--- config.mk ---
export PLATFORM = asap7
export DESIGN_NAME = mem_dump_tx
export DESIGN_NICKNAME = d
export VERILOG_FILES = /design/src/rtl/mem_dump_tx.sv
export SDC_FILE = /design/constraint.sdc
export NUM_CORES = 1
export LEC_CHECK = 0
export BUFFER_PORTS_ARGS = -buffer_cell BUFx3_ASAP7_75t_R
export CELL_PAD_IN_SITES_DETAIL_PLACEMENT = 1
export CELL_PAD_IN_SITES_GLOBAL_PLACEMENT = 1
export CORE_UTILIZATION = 40
export CORNER = WC
export CTS_CLUSTER_SIZE = 8
export DETAILED_ROUTE_END_ITERATION = 8
export PLACE_DENSITY_LB_ADDON = 0.1
export SYNTH_ARGS = -nofsm -noshare
export SYNTH_HDL_FRONTEND = slang
export SYNTH_SLANG_ARGS = --single-unit
--- constraint.sdc ---
# times in ps, capacitances in fF
create_clock -name clock -period 773 [get_ports clock]
set_input_delay 38.65 -clock clock [delete_from_list [all_inputs] [get_ports clock]]
set_output_delay 38.65 -clock clock [all_outputs]
set_load 0.5 [all_outputs]
--- src/rtl/mem_dump_tx.sv ---
// Memory dump transmitter: reads a block of 32-bit words from a data memory
// and sends each word as four 8N1 serial frames, low byte first.
module mem_dump_tx #(
    parameter int CLKS_PER_BIT = 4
) (
    input  logic        clock,
    input  logic        reset,
    input  logic        start,
    input  logic [31:0] base_addr,
    input  logic [15:0] word_count,
    output logic [31:0] mem_addr,
    output logic        mem_oe,
    input  logic [31:0] mem_data,
    output logic        tx,
    output logic        busy,
    output logic        done
);

    localparam logic [2:0] IDLE  = 3'd0;
    localparam logic [2:0] FETCH = 3'd1;
    localparam logic [2:0] START = 3'd2;
    localparam logic [2:0] DATA  = 3'd3;
    localparam logic [2:0] STOP  = 3'd4;

    // Bit period counter runs 0..LAST_CLK, so each bit lasts CLKS_PER_BIT cycles.
    localparam logic [15:0] LAST_CLK = 16'(CLKS_PER_BIT - 1);

    logic [2:0]  state;
    logic [15:0] remaining;
    logic [31:0] word_reg;
    logic [1:0]  byte_idx;
    logic [2:0]  bit_idx;
    logic [15:0] clk_cnt;
    logic [7:0]  cur_byte;
    logic [2:0]  next_bit;
    logic        bit_end;

    assign mem_oe   = (state == FETCH);
    assign busy     = (state != IDLE);
    assign bit_end  = (clk_cnt == LAST_CLK);
    assign next_bit = bit_idx + 3'd1;

    // Select the byte of the captured word currently being framed.
    always_comb begin
        cur_byte = word_reg[7:0];
        case (byte_idx)
            2'd0:    cur_byte = word_reg[7:0];
            2'd1:    cur_byte = word_reg[15:8];
            2'd2:    cur_byte = word_reg[23:16];
            default: cur_byte = word_reg[31:24];
        endcase
    end

    // Dump sequencer; tx is registered and updated one edge ahead of each bit.
    always_ff @(posedge clock) begin
        if (reset) begin
            state     <= IDLE;
            tx        <= 1'b1;
            done      <= 1'b0;
            mem_addr  <= 32'd0;
            remaining <= 16'd0;
            word_reg  <= 32'd0;
            byte_idx  <= 2'd0;
            bit_idx   <= 3'd0;
            clk_cnt   <= 16'd0;
        end else begin
            done <= 1'b0;
            case (state)
                IDLE: begin
                    tx      <= 1'b1;
                    clk_cnt <= 16'd0;
                    if (start) begin
                        if (word_count == 16'd0) begin
                            done <= 1'b1;
                        end else begin
                            remaining <= word_count;
                            mem_addr  <= base_addr;
                            state     <= FETCH;
                        end
                    end
                end
                FETCH: begin
                    word_reg <= mem_data;
                    byte_idx <= 2'd0;
                    bit_idx  <= 3'd0;
                    clk_cnt  <= 16'd0;
                    tx       <= 1'b0;
                    state    <= START;
                end
                START: begin
                    if (bit_end) begin
                        clk_cnt <= 16'd0;
                        bit_idx <= 3'd0;
                        tx      <= cur_byte[0];
                        state   <= DATA;
                    end else begin
                        clk_cnt <= clk_cnt + 16'd1;
                    end
                end
                DATA: begin
                    if (bit_end) begin
                        clk_cnt <= 16'd0;
                        if (bit_idx == 3'd7) begin
                            tx    <= 1'b1;
                            state <= STOP;
                        end else begin
                            bit_idx <= next_bit;
                            tx      <= cur_byte[next_bit];
                        end
                    end else begin
                        clk_cnt <= clk_cnt + 16'd1;
                    end
                end
                STOP: begin
                    if (bit_end) begin
                        clk_cnt <= 16'd0;
                        if (byte_idx != 2'd3) begin
                            byte_idx <= byte_idx + 2'd1;
                            tx       <= 1'b0;
                            state    <= START;
                        end else begin
                            remaining <= remaining - 16'd1;
                            if (remaining == 16'd1) begin
                                done  <= 1'b1;
                                state <= IDLE;
                            end else begin
                                mem_addr <= mem_addr + 32'd1;
                                state    <= FETCH;
                            end
                        end
                    end else begin
                        clk_cnt <= clk_cnt + 16'd1;
                    end
                end
                default: begin
                    tx    <= 1'b1;
                    state <= IDLE;
                end
            endcase
        end
    end

endmodule

--- asap7_excerpts/config.mk ---
# Excerpt of asap7/config.mk
# A value set with ?= is a default, which the design's own settings replace.
export DONT_USE_CELLS          = *x1p*_ASAP7* *xp*_ASAP7*
export DONT_USE_CELLS          += SDF* ICG*
export IO_PLACER_H             ?= M4
export IO_PLACER_V             ?= M5
export PLACE_DENSITY ?= 0.60
export MIN_ROUTING_LAYER       ?= M2
export MIN_CLK_ROUTING_LAYER   ?= M4
export MAX_ROUTING_LAYER       ?= M7
--- asap7_excerpts/tech.lef ---
# Excerpt of asap7/lef/asap7_tech_1x_201209.lef
LAYER M1
  TYPE ROUTING ;
  DIRECTION VERTICAL ;
  PITCH 0.036 ;
  WIDTH 0.018 ;
END M1
LAYER M2
  TYPE ROUTING ;
  DIRECTION HORIZONTAL ;
  WIDTH 0.018 ;
  PITCH 0.045 0.036 ;
END M2
LAYER M3
  TYPE ROUTING ;
  DIRECTION VERTICAL ;
  PITCH 0.036 ;
  WIDTH 0.018 ;
END M3
LAYER M4
  TYPE ROUTING ;
  DIRECTION HORIZONTAL ;
  PITCH 0.048 ;
  WIDTH 0.024 ;
END M4
LAYER M5
  TYPE ROUTING ;
  DIRECTION VERTICAL ;
  PITCH 0.048 ;
  WIDTH 0.024 ;
END M5
LAYER M6
  TYPE ROUTING ;
  DIRECTION HORIZONTAL ;
  PITCH 0.064 ;
  WIDTH 0.032 ;
END M6
LAYER M7
  TYPE ROUTING ;
  DIRECTION VERTICAL ;
  PITCH 0.064 ;
  WIDTH 0.032 ;
  TYPE ROUTING ;
  DIRECTION VERTICAL ;
END M7
# Excerpt of asap7/lef/asap7sc7p5t_28_R_1x_220121a.lef
SITE asap7sc7p5t
  CLASS CORE ;
  SIZE 0.054 BY 0.270 ;
END asap7sc7p5t
--- asap7_excerpts/setRC.tcl ---
# Excerpt of asap7/setRC.tcl
# Resistance in kohm and capacitance in fF, per um of wire. Final timing uses extracted values instead.
set_layer_rc -layer M2 -resistance 4.62311E-02 -capacitance 1.84542E-01
set_layer_rc -layer M3 -resistance 3.63251E-02 -capacitance 1.53955E-01
set_layer_rc -layer M4 -resistance 2.03083E-02 -capacitance 1.89434E-01
set_layer_rc -layer M5 -resistance 1.93005E-02 -capacitance 1.71593E-01
set_layer_rc -layer M6 -resistance 1.18619E-02 -capacitance 1.76146E-01
set_layer_rc -layer M7 -resistance 1.25311E-02 -capacitance 1.47030E-01
set_wire_rc -signal -resistance 3.23151E-02 -capacitance 1.73323E-01
set_wire_rc -clock -resistance 5.13971E-02 -capacitance 1.44549E-01
--- asap7_excerpts/cells.lib ---
/* An excerpt, not the whole library; the values are those that the flow read. It holds, for a
   selection of cell families, the type with the most instances after synthesis (run 1). It also
   covers part of the worst setup path after synthesis (run 1). Some of that path's arcs have their
   delay table, with only the index points near the path's slews and loads. Where several tables fit
   an arc's edges, the slowest sets its delay; tables that set no delay on this path are left out.
   Further tables are examples, with their first few index points only. Units and nominal
   conditions, the same in each file, are given once. Other cells, attributes and tables are
   omitted. */
/* asap7/lib/NLDM/asap7sc7p5t_AO_RVT_SS_nldm_211120.lib.gz */
library (asap7sc7p5t_AO_RVT_SS_nldm_211120) {
  delay_model : table_lookup;
  capacitive_load_unit (1,ff);
  leakage_power_unit : "1pW";
  time_unit : "1ps";
  voltage_unit : "1V";
  nom_temperature : 100;
  nom_voltage : 0.63;
  operating_conditions (PVT_0P63V_100C) {
    process : 1;
    temperature : 100;
    voltage : 0.63;
  }
  lu_table_template (delay_template_7x7_x1) {
    variable_1 : input_net_transition;
    variable_2 : total_output_net_capacitance;
  }
  cell (AO21x1_ASAP7_75t_R) {
    area : 0.08748;
    pin (Y) {
      direction : output;
      function : "(A1 * A2) + (B)";
      max_capacitance : 46.08;
      timing () {
        related_pin : "A2";
        timing_sense : positive_unate;
        timing_type : combinational;
        cell_fall (delay_template_7x7_x1) {
          index_1 ("10, 20, 40");
          index_2 ("0.72, 1.44");
          values ( \
            "29.8134, 34.3991", \
            "32.7014, 37.2763", \
            "38.4522, 42.9665" \
          );
        }
      }
    }
    pin (A1) {
      direction : input;
      capacitance : 0.514506;
    }
    pin (A2) {
      direction : input;
      capacitance : 0.528252;
    }
    pin (B) {
      direction : input;
      capacitance : 0.529141;
    }
  }
  cell (AO32x1_ASAP7_75t_R) {
    area : 0.11664;
    pin (Y) {
      direction : output;
      function : "(A1 * A2 * A3) + (B1 * B2)";
      max_capacitance : 46.08;
      timing () {
        related_pin : "B1";
        timing_sense : positive_unate;
        timing_type : combinational;
        when : "(A1 * A2 * !A3 * B2)";
        cell_fall (delay_template_7x7_x1) {
          index_1 ("10, 20, 40");
          index_2 ("0.72, 1.44");
          values ( \
            "43.5939, 48.8593", \
            "46.2675, 51.5442", \
            "52.4547, 57.7129" \
          );
        }
      }
    }
    pin (A1) {
      direction : input;
      capacitance : 0.466978;
    }
    pin (A2) {
      direction : input;
      capacitance : 0.382854;
    }
    pin (A3) {
      direction : input;
      capacitance : 0.431154;
    }
    pin (B1) {
      direction : input;
      capacitance : 0.415392;
    }
    pin (B2) {
      direction : input;
      capacitance : 0.373094;
    }
  }
}
/* asap7/lib/NLDM/asap7sc7p5t_INVBUF_RVT_SS_nldm_220122.lib.gz */
library (asap7sc7p5t_INVBUF_RVT_SS_nldm_211120) {
  lu_table_template (delay_template_7x7_x1) {
    variable_1 : input_net_transition;
    variable_2 : total_output_net_capacitance;
  }
  power_lut_template (power_template_7x7_x1) {
    variable_1 : input_transition_time;
    variable_2 : total_output_net_capacitance;
  }
  cell (BUFx2_ASAP7_75t_R) {
    area : 0.0729;
    leakage_power () {
      value : 1885.9;
    }
    pin (Y) {
      direction : output;
      function : "A";
      max_capacitance : 92.16;
      internal_power () {
        related_pin : "A";
        rise_power (power_template_7x7_x1) {
          index_1 ("5, 10, 20");
          index_2 ("1.44, 2.88, 5.76");
          values ( \
            "0.136934, 0.143171, 0.148052", \
            "0.135041, 0.141069, 0.146002", \
            "0.130876, 0.135984, 0.141192" \
          );
        }
      }
    }
    pin (A) {
      direction : input;
      capacitance : 0.5065;
    }
  }
  cell (BUFx3_ASAP7_75t_R) {
    area : 0.08748;
    pin (Y) {
      direction : output;
      function : "A";
      max_capacitance : 92.16;
      timing () {
        related_pin : "A";
        timing_sense : positive_unate;
        timing_type : combinational;
        cell_fall (delay_template_7x7_x1) {
          index_1 ("5, 10, 20");
          index_2 ("1.44, 2.88");
          values ( \
            "24.8193, 28.1881", \
            "26.432, 29.8185", \
            "30.0864, 33.4763" \
          );
        }
      }
    }
    pin (A) {
      direction : input;
      capacitance : 0.587707;
    }
  }
  cell (INVx1_ASAP7_75t_R) {
    area : 0.04374;
    leakage_power () {
      value : 707.158;
    }
    pin (Y) {
      direction : output;
      function : "!A";
      max_capacitance : 46.08;
    }
    pin (A) {
      direction : input;
      capacitance : 0.578766;
    }
  }
}
/* asap7/lib/NLDM/asap7sc7p5t_OA_RVT_SS_nldm_211120.lib.gz */
library (asap7sc7p5t_OA_RVT_SS_nldm_211120) {
  cell (OA211x2_ASAP7_75t_R) {
    area : 0.11664;
    leakage_power () {
      value : 2244.72;
    }
    pin (Y) {
      direction : output;
      function : "(A1 * B * C) + (A2 * B * C)";
      max_capacitance : 92.16;
    }
    pin (A1) {
      direction : input;
      capacitance : 0.452518;
    }
    pin (A2) {
      direction : input;
      capacitance : 0.481403;
    }
    pin (B) {
      direction : input;
      capacitance : 0.364942;
    }
    pin (C) {
      direction : input;
      capacitance : 0.375156;
    }
  }
}
/* asap7/lib/NLDM/asap7sc7p5t_SEQ_RVT_SS_nldm_220123.lib */
library (asap7sc7p5t_SEQ_RVT_SS_nldm_220123) {
  lu_table_template (delay_template_7x7) {
    variable_1 : input_net_transition;
    variable_2 : total_output_net_capacitance;
  }
  power_lut_template (passive_power_template_7x1) {
    variable_1 : input_transition_time;
  }
  cell (DFFHQNx1_ASAP7_75t_R) {
    area : 0.2916;
    leakage_power () {
      value : 3148.24;
    }
    pin (QN) {
      direction : output;
      function : "IQN";
      max_capacitance : 46.08;
      timing () {
        related_pin : "CLK";
        timing_sense : non_unate;
        timing_type : rising_edge;
        cell_fall (delay_template_7x7) {
          index_1 ("5, 10, 20");
          index_2 ("2.88, 5.76");
          values ( \
            "90.3294, 109.369", \
            "92.1511, 111.196", \
            "95.7604, 114.813" \
          );
        }
      }
    }
    pin (CLK) {
      direction : input;
      capacitance : 0.446638;
      internal_power () {
        when : "(!D * !QN)";
        fall_power (passive_power_template_7x1) {
          index_1 ("5, 10");
          values ( \
            "0.451302, 0.449199" \
          );
        }
      }
    }
    pin (D) {
      direction : input;
      capacitance : 0.524726;
    }
    ff (IQN,IQNN) {
      clocked_on : "CLK";
      next_state : "!D";
    }
  }
}
/* asap7/lib/NLDM/asap7sc7p5t_SIMPLE_RVT_SS_nldm_211120.lib.gz */
library (asap7sc7p5t_SIMPLE_RVT_SS_nldm_211120) {
  lu_table_template (delay_template_7x7_x1) {
    variable_1 : input_net_transition;
    variable_2 : total_output_net_capacitance;
  }
  cell (NAND2x1_ASAP7_75t_R) {
    area : 0.08748;
    leakage_power () {
      value : 1019.9;
    }
    pin (Y) {
      direction : output;
      function : "(!A) + (!B)";
      max_capacitance : 46.08;
    }
    pin (A) {
      direction : input;
      capacitance : 0.924899;
    }
    pin (B) {
      direction : input;
      capacitance : 0.924444;
    }
  }
  cell (OR4x1_ASAP7_75t_R) {
    area : 0.10206;
    pin (Y) {
      direction : output;
      function : "(A) + (B) + (C) + (D)";
      max_capacitance : 46.08;
      timing () {
        related_pin : "D";
        timing_sense : positive_unate;
        timing_type : combinational;
        cell_fall (delay_template_7x7_x1) {
          index_1 ("20, 40, 80");
          index_2 ("1.44, 2.88");
          values ( \
            "66.0229, 76.118", \
            "69.2171, 79.3043", \
            "74.7798, 84.9038" \
          );
        }
      }
    }
    pin (A) {
      direction : input;
      capacitance : 0.553988;
    }
    pin (B) {
      direction : input;
      capacitance : 0.50988;
    }
    pin (C) {
      direction : input;
      capacitance : 0.505853;
    }
    pin (D) {
      direction : input;
      capacitance : 0.524946;
    }
  }
}
== Use of the excerpt's cells after synthesis (run 1) ==
{| class="wikitable"
|+ Instances and area
! cell type !! count !! total area (µm²)
|-
| BUFx2 || 108 || 7.873
|-
| DFFHQNx1 || 106 || 30.910
|-
| INVx1 || 70 || 3.062
|-
| NAND2x1 || 63 || 5.511
|-
| OA211x2 || 60 || 6.998
|-
| AO21x1 || 60 || 5.249
|-
| AO32x1 || 32 || 3.732
|-
| OR4x1 || 20 || 2.041
|-
| BUFx3 || 6 || 0.525
|-
| other types (27) || 286 || 29.772
|-
| total || 811 || 95.674
|}

== Worst setup path after synthesis (run 1), arc by arc ==
No wires, ideal clock.

* Path type: register -> register
* Launch clock arrival: 0.0 ps

{| class="wikitable"
|+ Arcs
! cell type !! pins !! edge in and out !! input slew (ps) !! fanout !! load (fF) !! cell delay (ps)
|-
| DFFHQNx1 || CLK to QN || rise to fall || 0.0 || 6 || 3.41 || 92.0
|-
| OR5x1 || B to Y || fall to fall || 59.9 || 4 || 1.99 || 85.1
|-
| OR4x1 || D to Y || fall to fall || 40.1 || 3 || 2.11 || 74.0
|-
| BUFx6f || A to Y || fall to fall || 37.3 || 10 || 6.32 || 38.7
|-
| OR4x1 || B to Y || fall to fall || 18.4 || 4 || 2.40 || 69.0
|-
| OR3x1 || C to Y || fall to fall || 39.5 || 1 || 0.53 || 48.4
|-
| AO21x1 || A2 to Y || fall to fall || 18.0 || 1 || 0.42 || 30.2
|-
| AO32x1 || B1 to Y || fall to fall || 12.7 || 1 || 0.59 || 43.3
|-
| BUFx3 || A to Y || fall to fall || 17.4 || 1 || 0.52 || 27.0
|}

* Data arrival time: 507.7 ps
* Data required time: 764.8 ps
* Slack: 257.0 ps

==> metrics.txt, run 1 <==
Synth area leaders DFFHQNx1 32%, BUFx2 8.2%, OA211x2 7.3%; DRT iter0 DRCs 190; Netlist cell types 36; Async SR Flop Fraction 0; Seq/Total Area, Yosys 0.323; status complete, no violations; CP Data Arrival Time 705 ps; Root Buffer Master BUFx4; worst skew pair latency 104 ps; Pre-antenna DRT Iters 4; min Tclk post-route 625 ps; post-route ant nets 0; ant diodes 0; first-pass GRT wire length 3740 um; H-tree levels 3; WL M3 1230 um; Synthesis Warnings 1; Hold Startpoint reset; DR DRC count 0; dominant cell type by area after synthesis DFFHQNx1; Hold WS 6.72 ps; dpl cell area 102 sq um; Slew Limit Fails 0; Post-Synthesis Cells 811; largest net degree at the start of global routing 74; all-layer global routing usage 0.0932; # clock sinks 106; Setup crit start kind register; CTS tree done; Sw Ratio 0.380; clock share of power 0.116; routed via count 7594; Mapped Area 95.7 sq um; crit-path max cell delay 127 ps; via/cell ratio 7.39; CP max FO 16; clock skew 9.75 ps; CP bufs+invs 1; Vert. Die Dim 17.5 um; Internal Power 0.375 mW; worst vdd ir 1720 uV; CTS Buf Count 9; Ports 119; part of the power in registers 0.407; fin crit share 0.809; crit path launch clk_cnt[10]; P_sw 0.230 mW; crit-path leading delay family simple AND/OR/NAND/NOR gates; Final Hold Fails 0; top-area cell type share of the netlist area 0.323; Core Footprint 233 sq um; worst min path class in -> reg; grt total ovfl 0; critical-path cell list AND4x1 -> AND5x1 -> AO21x1 -> AND4x1 -> BUFx3 -> AO21x1 -> OA211x2; Starting Density 0.411; DR WL M4 150 um; maximum clock frequency 1600 MHz; syn_nets 894; most common cell in the netlist BUFx2; Synth Register Bits 106; Rel. slew slack 0.243; RSZ-0062 raised after global routing false; die width 17.5 um; CTS max path bufs 2; combinational share of power 0.477; Site Rows 56; Die ar. 305 sq um; total of max-cap violations 0; critical path class reg -> reg; CP required 852 ps; hpwl dp 1650 um; drt wl/cell 2.30 um; Power Density 5570 mW/mm^2; post-layout net count 993; Syn Area/Cell 0.118 sq um; Worst-path clk slew 50 ps; Tightest Pin Transition 242 ps; total wire length 2360 um; Worst R2R Start clk_cnt[10]; input/output buffers 118; vias in the first global route 7605; post-route cell area 109 sq um; CP endpoint kind register; GPL Wtd Cong 0.557; WL M2 903 um; Top FF cell, synth DFFHQNx1; Syn-to-layout area delta 13.9%; final count of negative-setup-slack endpoints 0; share of cells above drive strength 1 0.393; most frequent cells after synthesis 108 x BUFx2, 106 x DFFHQNx1, 70 x INVx1; static leakage 1320 nW; CP max-delay cell AND4x1; setup TNS 0 ps
## logic make-up after synthesis
| kind of cell | after synthesis | synth area share |
|---|---|---|
| simple gates | 273 | 0.261 |
| buf+inv | 187 | 0.123 |
| compound gates | 241 | 0.286 |
| xor+xnor | 4 | 0.00671 |
| flops | 106 | 0.323 |
## metrics by stage
stage / power, mW / worst slack (ps) / utilization / cells
2_1_floorplan: 0.503 / 257 / - / 811
3_3_place_gp: 0.533 / 173 / 0.436 / 935
3_5_place_dp: 0.538 / 163 / 0.436 / 935
4_1_cts: 0.609 / 154 / 0.464 / 1013
5_1_grt: 0.633 / 127 / 0.468 / 1027
6_report: 0.607 / 148 / 0.468 / 1027
## area by class of cell
type                            count  area (sq um)
Fill cell                        1592           124
Multi-Input combinational cell    518          53.0
Sequential cell                   106          30.9
Timing Repair Buffer              204          16.7
Tap cell                          112          3.27
Inverter                           71          3.13
Clock inverter                      7         0.977
Clock buffer                        9         0.919
## power groups by stage
stage	combinational (mW)	clock [mW]	sequential [mW]
6_report	0.290	0.0704	0.247
5_1_grt	0.306	0.0758	0.251
4_1_cts	0.290	0.0718	0.247
3_5_place_dp	0.285	0	0.253
3_3_place_gp	0.280	0	0.253
2_1_floorplan	0.260	0	0.243
## worst paths after layout
path / cells past startpoint / slack, ps / endpoint
worst min register to register: 1 / 99 / mem_addr[19]
worst min-delay path: 2 / 7 / mem_addr[30]
worst max-delay path: 7 / 148 / mem_addr[7]
worst max register to register: 7 / 148 / mem_addr[7]
## repair_timing
item / CTS / global route
setup endpoints to repair: 0 / 0
hold buffers: 62 / 14
hold endpoints to repair: 52 / 14
setup buffers: 0 / 0
resized for setup: 0 / 0
## placed cells by master (no fill, tap or decap), drive strengths merged
cell | synthesis | routed
AND4 | 12 | 12
AO221 | 4 | 4
AO22 | 8 | 8
INV | 71 | 77
CKINVDC | 0 | 1
AO33 | 1 | 1
DFFHQN | 106 | 106
BUF | 116 | 213
AOI21 | 17 | 17
NAND2 | 63 | 63
AND2 | 24 | 24
AOI211 | 2 | 2
NOR3 | 1 | 1
AND3 | 36 | 36
OA22 | 2 | 2
OR2 | 25 | 25
OAI21 | 26 | 26
OR4 | 20 | 20
NOR2 | 38 | 38
OA221 | 1 | 1
OR5 | 9 | 9
OR3 | 38 | 38
AO32 | 32 | 32
AOI22 | 1 | 1
OA31 | 2 | 2
OAI22 | 2 | 2
NAND3 | 2 | 2
OA21 | 18 | 18
XOR2 | 4 | 4
AO21 | 60 | 60
AND5 | 5 | 5
AOI221 | 5 | 5
OA211 | 60 | 60
## metal layers
metal | vias up | track usage | part of all wire
M7 | - | 0 | 0
M6 | 0 | 0 | 0
M5 | 0 | 0.0221 | 0.032
M4 | 78 | 0.0215 | 0.064
M3 | 351 | 0.205 | 0.52
M2 | 4130 | 0.201 | 0.38
M1 | 3035 | - | -
No activity file was read; power rests on OpenSTA's default activity.
==> inputs of run 2 (changes only) <==
--- a/config.mk
+++ b/config.mk
@@ -5,6 +5,7 @@
 export SDC_FILE = /design/constraint.sdc
 export NUM_CORES = 1
 export LEC_CHECK = 0
+export ABC_AREA = 1
 export BUFFER_PORTS_ARGS = -buffer_cell BUFx3_ASAP7_75t_R
 export CELL_PAD_IN_SITES_DETAIL_PLACEMENT = 1
 export CELL_PAD_IN_SITES_GLOBAL_PLACEMENT = 1
==> constraint.sdc (replaced) <==
# times in ps, capacitances in fF
create_clock -name clock -period 540 [get_ports clock]
set_input_delay 27 -clock clock [delete_from_list [all_inputs] [get_ports clock]]
set_output_delay 27 -clock clock [all_outputs]
set_load 0.5 [all_outputs]
==> run 2 against run 1 <==
Sequential share of layout area fell by 4.0 points. Combinational power rose by 130%. Largest cell class unchanged. Count of clock-buffer cells in the layout rose by 3. Worst hold slack got worse by 3.7 ps. Setup slack got worse by 120 ps. Sequential cell count did not move. Largest power group unchanged. Wire length rose by 3.7%. Utilization rose by 2.9 points. Synthesized cell count rose by 9.4%. Power rose by 92%. Die area rose by 6.8%. Global-route usage fell by 0.14 points.
==> metrics.txt, run 2 <==
status complete, no violations; Final Hold Fails 0 (unchanged); fin cells 1238 (+21%); hpwl dp 1730 um (+5.1%); all-layer global routing usage 0.0918 (-0.00143); CP bufs+invs 3 (+2); via/cell ratio 6.57 (-11%); crit-path max cell delay 111 ps (-17 ps); DR DRC count 0 (unchanged); top-area cell type share of the netlist area 0.300 (-0.0229); Vert. Die Dim 18.0 um (+3.3%); most common cell in the netlist INVx1; fin worst setup slack 27.2 ps (-121 ps); Syn Area/Cell 0.116 sq um (-1.6%); dominant cell type by area after synthesis DFFHQNx1; Slew Limit Fails 0 (unchanged); Power Density 9180 mW/mm^2 (+65%); Worst R2R Start state[2]; commonest non-fill, non-tap cell in the layout BUFx2; Top Layer Used M5; Root Buffer Master BUFx4; grt total ovfl 0 (unchanged); Core Footprint 255 sq um (+9.4%); min Tclk post-route 513 ps (-112 ps); Worst-path clk slew 50 ps (about the same); most frequent cells after synthesis 114 x INVx1, 111 x NAND2x1, 106 x DFFHQNx1; first-pass GRT wire length 3900 um (+4.3%); Hold WS 2.99 ps (-3.74 ps); H-tree levels 3 (unchanged); syn_nets 970 (+8.5%); Mapped Area 103 sq um (+7.6%); largest net degree at the start of global routing 44 (-41%); Starting Density 0.404 (-0.00672); Syn-to-layout area delta 23.0%; CTS Buf Count 9 (unchanged); input/output buffers 118 (unchanged); crit path launch state[2]; worst skew pair latency 102 ps (-2 ps); Hold Startpoint reset; clock skew 8.85 ps (-0.898 ps); CP required 623 ps (-230 ps); share of cells above drive strength 1 0.419 (+0.0253); CP max-delay cell DFFHQNx1; GPL Wtd Cong 0.558 (+0.14%); CTS max path bufs 2 (unchanged); DRT iter0 DRCs 93 (-51%); CP endpoint kind register; DR WL M4 132 um (-12%); FILL cells 1894 (+19%); die width 18.0 um (+3.3%); crit-path leading delay family simple AND/OR/NAND/NOR gates; Site Rows 59 (+5.4%); ant diodes 0 (unchanged); post-route ant nets 0 (unchanged); maximum clock frequency 1950 MHz (+22%); static leakage 1540 nW (+17%); Die ar. 326 sq um (+6.8%); critical path class reg -> reg; drt wl/cell 1.97 um (-14%); WL M3 1190 um (-2.9%); Top FF cell, synth DFFHQNx1; routed via count 8135 (+7.1%); Rel. slew slack 0.355 (+0.112); commonest cells after routing, fill and taps aside 157 x BUFx2, 124 x BUFx3, 112 x INVx1, 111 x NAND2x1, 106 x DFFHQNx1; worst min path class in -> reg; Tightest Pin Transition 206 ps (-35.7 ps); Netlist cell types 36 (unchanged); CP Data Arrival Time 596 ps (-109 ps); CTS tree done; # clock sinks 106 (unchanged); WL M2 1050 um (+16%); total wire length 2450 um (+3.7%); Async SR Flop Fraction 0 (unchanged); Synthesis Warnings 1 (unchanged); Ports 119 (unchanged); Setup crit start kind register; total of max-cap violations 0 (unchanged); final count of negative-setup-slack endpoints 0 (unchanged); Post-Synthesis Cells 887 (+9.4%); CP max FO 15 (-1); fin crit share 0.950 (+0.141); worst vdd ir 3330 uV (+94%); Seq/Total Area, Yosys 0.300 (-0.0229); dpl cell area 114 sq um (+12%); critical-path cell list BUFx3 -> AND3x1 -> NAND3x1 -> OAI21x1 -> NOR2x2 -> NAND2x2 -> BUFx6f -> AO21x1 -> NAND2x1 -> AOI21x1 -> BUFx2; post-route cell area 127 sq um (+16%); Pre-antenna DRT Iters 3 (-1); Synth Register Bits 106 (unchanged); Synth area leaders DFFHQNx1 30%, NAND2x1 9.4%, OA21x2 6.3%; R2R setup slack 27 ps (-121 ps); placed insts 1085 (+16%); vias in the first global route 8137 (+7.0%); post-layout net count 1198 (+21%); post-place setup slack 11.5 ps (-151 ps)
run 2: what timing repair did:
action,4_1_cts,5_1_grt
resized for setup,0,3
setup buffers,0,4
endpoints found under the hold margin,76,12
setup endpoints to repair,0,5
hold buffers,121,12
run 2: layout make-up:
cell class	count	area, sq um	share of cell area
inverters	118	5.35	0.0422
multi-input cells	594	61.2	0.483
clock buffers	12	2.00	0.0158
repair buffers	286	23.0	0.181
well taps	118	3.44	0.0272
flip-flops and latches	106	30.9	0.244
clock inverters	4	0.816	0.00644
run 2: worst register-to-register path, stage by stage (launching register included):
cell	delay, ps
DFFHQNx1	111
BUFx3	55
AND3x1	52
NAND3x1	25
OAI21x1	40
NOR2x2	36
NAND2x2	25
BUFx6f	37
AO21x1	45
NAND2x1	19
AOI21x1	18
BUFx2	33
run 2: worst paths after layout:
check                                endpoint  depth (start not counted)
worst max-delay path              mem_addr[5]                         11
worst max register to register    mem_addr[5]                         11
worst min register to register   mem_addr[23]                          1
worst min-delay path            remaining[13]                          3
run 2: cells by family (layout without fill, tap and decap cells):
group | Yosys count | after routing | share of synthesized area
and+or+nand+nor | 315 | 315 | 0.291
buffers and inverters | 187 | 420 | 0.106
AOI/OAI and AO/OA | 269 | 269 | 0.288
xor gates and xnor gates | 10 | 10 | 0.0156
DFF | 106 | 106 | 0.300
run 2: stage by stage:
stage                     total power, mW  utilization  setup TNS (ps)
after floorplan                     0.929            -               0
after global placement               1.02        0.447               0
after detailed placement             1.03        0.447               0
after CTS                            1.17        0.493               0
after global routing                 1.22        0.498          -0.204
final                                1.16        0.498               0
run 2: routing by layer:
| layer | global-route usage | up-vias |
|---|---|---|
| M7 | 0 | - |
| M1 | - | 3357 |
| M5 | 0.0214 | 0 |
| M6 | 0 | 0 |
| M3 | 0.188 | 274 |
| M2 | 0.212 | 4429 |
| M4 | 0.0244 | 75 |
run 2: power by group:
part	internal [mW]	total (mW)	switching, mW	leakage [nW]
sequential	0.303	0.357	0.0533	287
combinational	0.316	0.676	0.358	1210
clock	0.0628	0.131	0.0682	45.3
total	0.683	1.16	0.479	1540
==> inputs of run 3 (changes only) <==
--- a/config.mk
+++ b/config.mk
@@ -5,10 +5,10 @@
 export SDC_FILE = /design/constraint.sdc
 export NUM_CORES = 1
 export LEC_CHECK = 0
-export ABC_AREA = 1
 export BUFFER_PORTS_ARGS = -buffer_cell BUFx3_ASAP7_75t_R
 export CELL_PAD_IN_SITES_DETAIL_PLACEMENT = 1
 export CELL_PAD_IN_SITES_GLOBAL_PLACEMENT = 1
+export CORE_MARGIN = 2
 export CORE_UTILIZATION = 40
 export CORNER = WC
 export CTS_CLUSTER_SIZE = 8
==> run 3 against run 2 <==
Utilization decreased by 0.92 points. Global-route usage decreased by 1.5 points. Clock power decreased by 11%. Power decreased by 23%. First-iteration DRC count increased by 150%. Die area increased by 16%. Fmax decreased by 0.65%. Wire length increased by 1.2%. Setup slack got worse by 3.3 ps. Cell area decreased by 10%. Register-to-register slack got worse by 3 ps. Largest cell class unchanged. Largest power group unchanged.
==> metrics.txt, run 3 (synthesized netlist as in run 1, its figures left out) <==
clock skew 10.2 ps (+1.39 ps); register area 30.9 sq um (about the same); post-layout net count 1043 (-13%); CTS Buf Count 9 (unchanged); Starting Density 0.411 (+0.00672); largest net degree at the start of global routing 74 (+68%); Tightest Pin Transition 164 ps (-42.1 ps); vias in the first global route 7703 (-5.3%); CP required 618 ps (-4 ps); critical path class reg -> reg; Pre-antenna DRT Iters 4 (+1); DRT iter0 DRCs 230 (+150%); hpwl dp 1810 um (+4.1%); status complete, no violations; Site Rows 56 (-5.1%); Rel. slew slack 0.487 (+0.132); critical-path cell list OR5x1 -> OR4x1 -> OR3x2 -> NOR2x1 -> AND4x1 -> OA31x2; final count of negative-setup-slack endpoints 0 (unchanged); via/cell ratio 7.27 (+11%); total wire length 2480 um (+1.2%); CTS max path bufs 2 (unchanged); grt total ovfl 0 (unchanged); # clock sinks 106 (unchanged); Root Buffer Master BUFx4; Power Density 7880 mW/mm^2 (-14%); min Tclk post-route 516 ps (+3.34 ps); crit-path max cell delay 101 ps (-10 ps); maximum clock frequency 1940 MHz (-0.65%); Vert. Die Dim 19.5 um (+7.9%); CP max FO 7 (-8); multi-input logic area 53.0 sq um (-13%); CP endpoint kind register; commonest cells after routing, fill and taps aside 127 x BUFx2, 120 x BUFx3, 105 x DFFHQNx1, 69 x INVx1, 63 x NAND2x1; share of cells above drive strength 1 0.426 (+0.00716); CP max-delay cell DFFHQNx1; CP Data Arrival Time 595 ps (about the same); Hold WS 7.06 ps (+4.07 ps); routed via count 7831 (-3.7%); post-route ant nets 0 (unchanged); drt wl/cell 2.30 um (+16%); first-pass GRT wire length 3960 um (+1.5%); GPL Wtd Cong 0.529 (-5.3%); ant diodes 0 (unchanged); CTS tree done; setup TNS 0 ps (unchanged); Ports 119 (unchanged); total of max-cap violations 0 (unchanged); fin worst setup slack 23.8 ps (-3.34 ps); dpl cell area 104 sq um (-9.0%); static leakage 1400 nW (-9.7%); Setup crit start kind register; Core Footprint 233 sq um (-8.6%); DR DRC count 0 (unchanged); Die ar. 379 sq um (+16%); die width 19.5 um (+7.9%); post-route cell area 114 sq um (-10%); Final Hold Fails 0 (unchanged); Slew Limit Fails 0 (unchanged); Worst-path clk slew 52 ps (+2 ps); input/output buffers 118 (unchanged); worst skew pair latency 103 ps (about the same); FILL cells 1635 (-14%); commonest non-fill, non-tap cell in the layout BUFx2; post-place setup slack 31.5 ps (+20.1 ps); all-layer global routing usage 0.0771 (-0.0147); RSZ-0062 raised after global routing false; worst min path class in -> reg; worst vdd ir 2930 uV (-12%); fin crit share 0.956 (+0.00618); Syn-to-layout area delta 18.8%; H-tree levels 3 (unchanged)
==> run 3: cell count changes in the layout (fill, tap and decap cells not counted), sizes merged, moves of 20 or more <==
cell	before	now
NAND2	115	63
AOI21	55	17
OAI21	46	26
INV	120	74
NOR2	69	38
OA211	26	60
AO32	4	32
OR3	16	38
OA21	64	18
BUF	298	264
OR2	3	25
==> run 3: final timing paths <==
check / start / end / slack (ps) / cells past startpoint
max: mem_addr[5] / mem_addr[26] / 24 / 6
min: base_addr[12] / mem_addr[12] / 7 / 5
max reg2reg: mem_addr[5] / mem_addr[26] / 24 / 6
min reg2reg: mem_addr[19] / mem_addr[19] / 99 / 1
==> run 3: layout make-up <==
type | count | share of cell area
clock inverters | 6 | 0.0114
inverters | 71 | 0.0276
clock buffers | 10 | 0.0119
flip-flops and latches | 106 | 0.272
well taps | 112 | 0.0287
repair buffers | 254 | 0.182
multi-input cells | 518 | 0.466
==> run 3: power breakdown <==
group	internal [mW]	switching, mW	total, mW
Sequential	0.292	0.0498	0.342
Clock	0.0460	0.0712	0.117
Combinational	0.222	0.213	0.437
==> run 3: per-layer routing <==
metal / up-vias / track usage / routed length, um / share of wire
M3: 367 / 0.164 / 1270 / 0.51
M1: 3135 / - / - / -
M2: 4249 / 0.165 / 945 / 0.38
M4: 80 / 0.0194 / 164 / 0.066
M7: - / 0 / 0 / 0
M6: 0 / 0 / 0 / 0
M5: 0 / 0.0240 / 96 / 0.039
==> run 3: timing repair <==
action,4_1_cts,5_1_grt
hold endpoints to repair,76,1
setup endpoints to repair,0,1
resized for setup,0,1
setup buffers,0,0
hold buffers,100,1
==> run 3: worst max-delay path, delay by kind of cell, from the launching register on <==
kind	cells	cell delay [ps]
simple gates	5	348
flops	1	101
compound gates	1	41
==> run 3: metrics by stage <==
stage,power (mW),util,cells
3_5_place_dp,0.778,0.445,960
4_1_cts,0.902,0.488,1076
6_report,0.896,0.488,1077
2_1_floorplan,0.719,-,811
5_1_grt,0.934,0.488,1077
3_3_place_gp,0.773,0.445,960
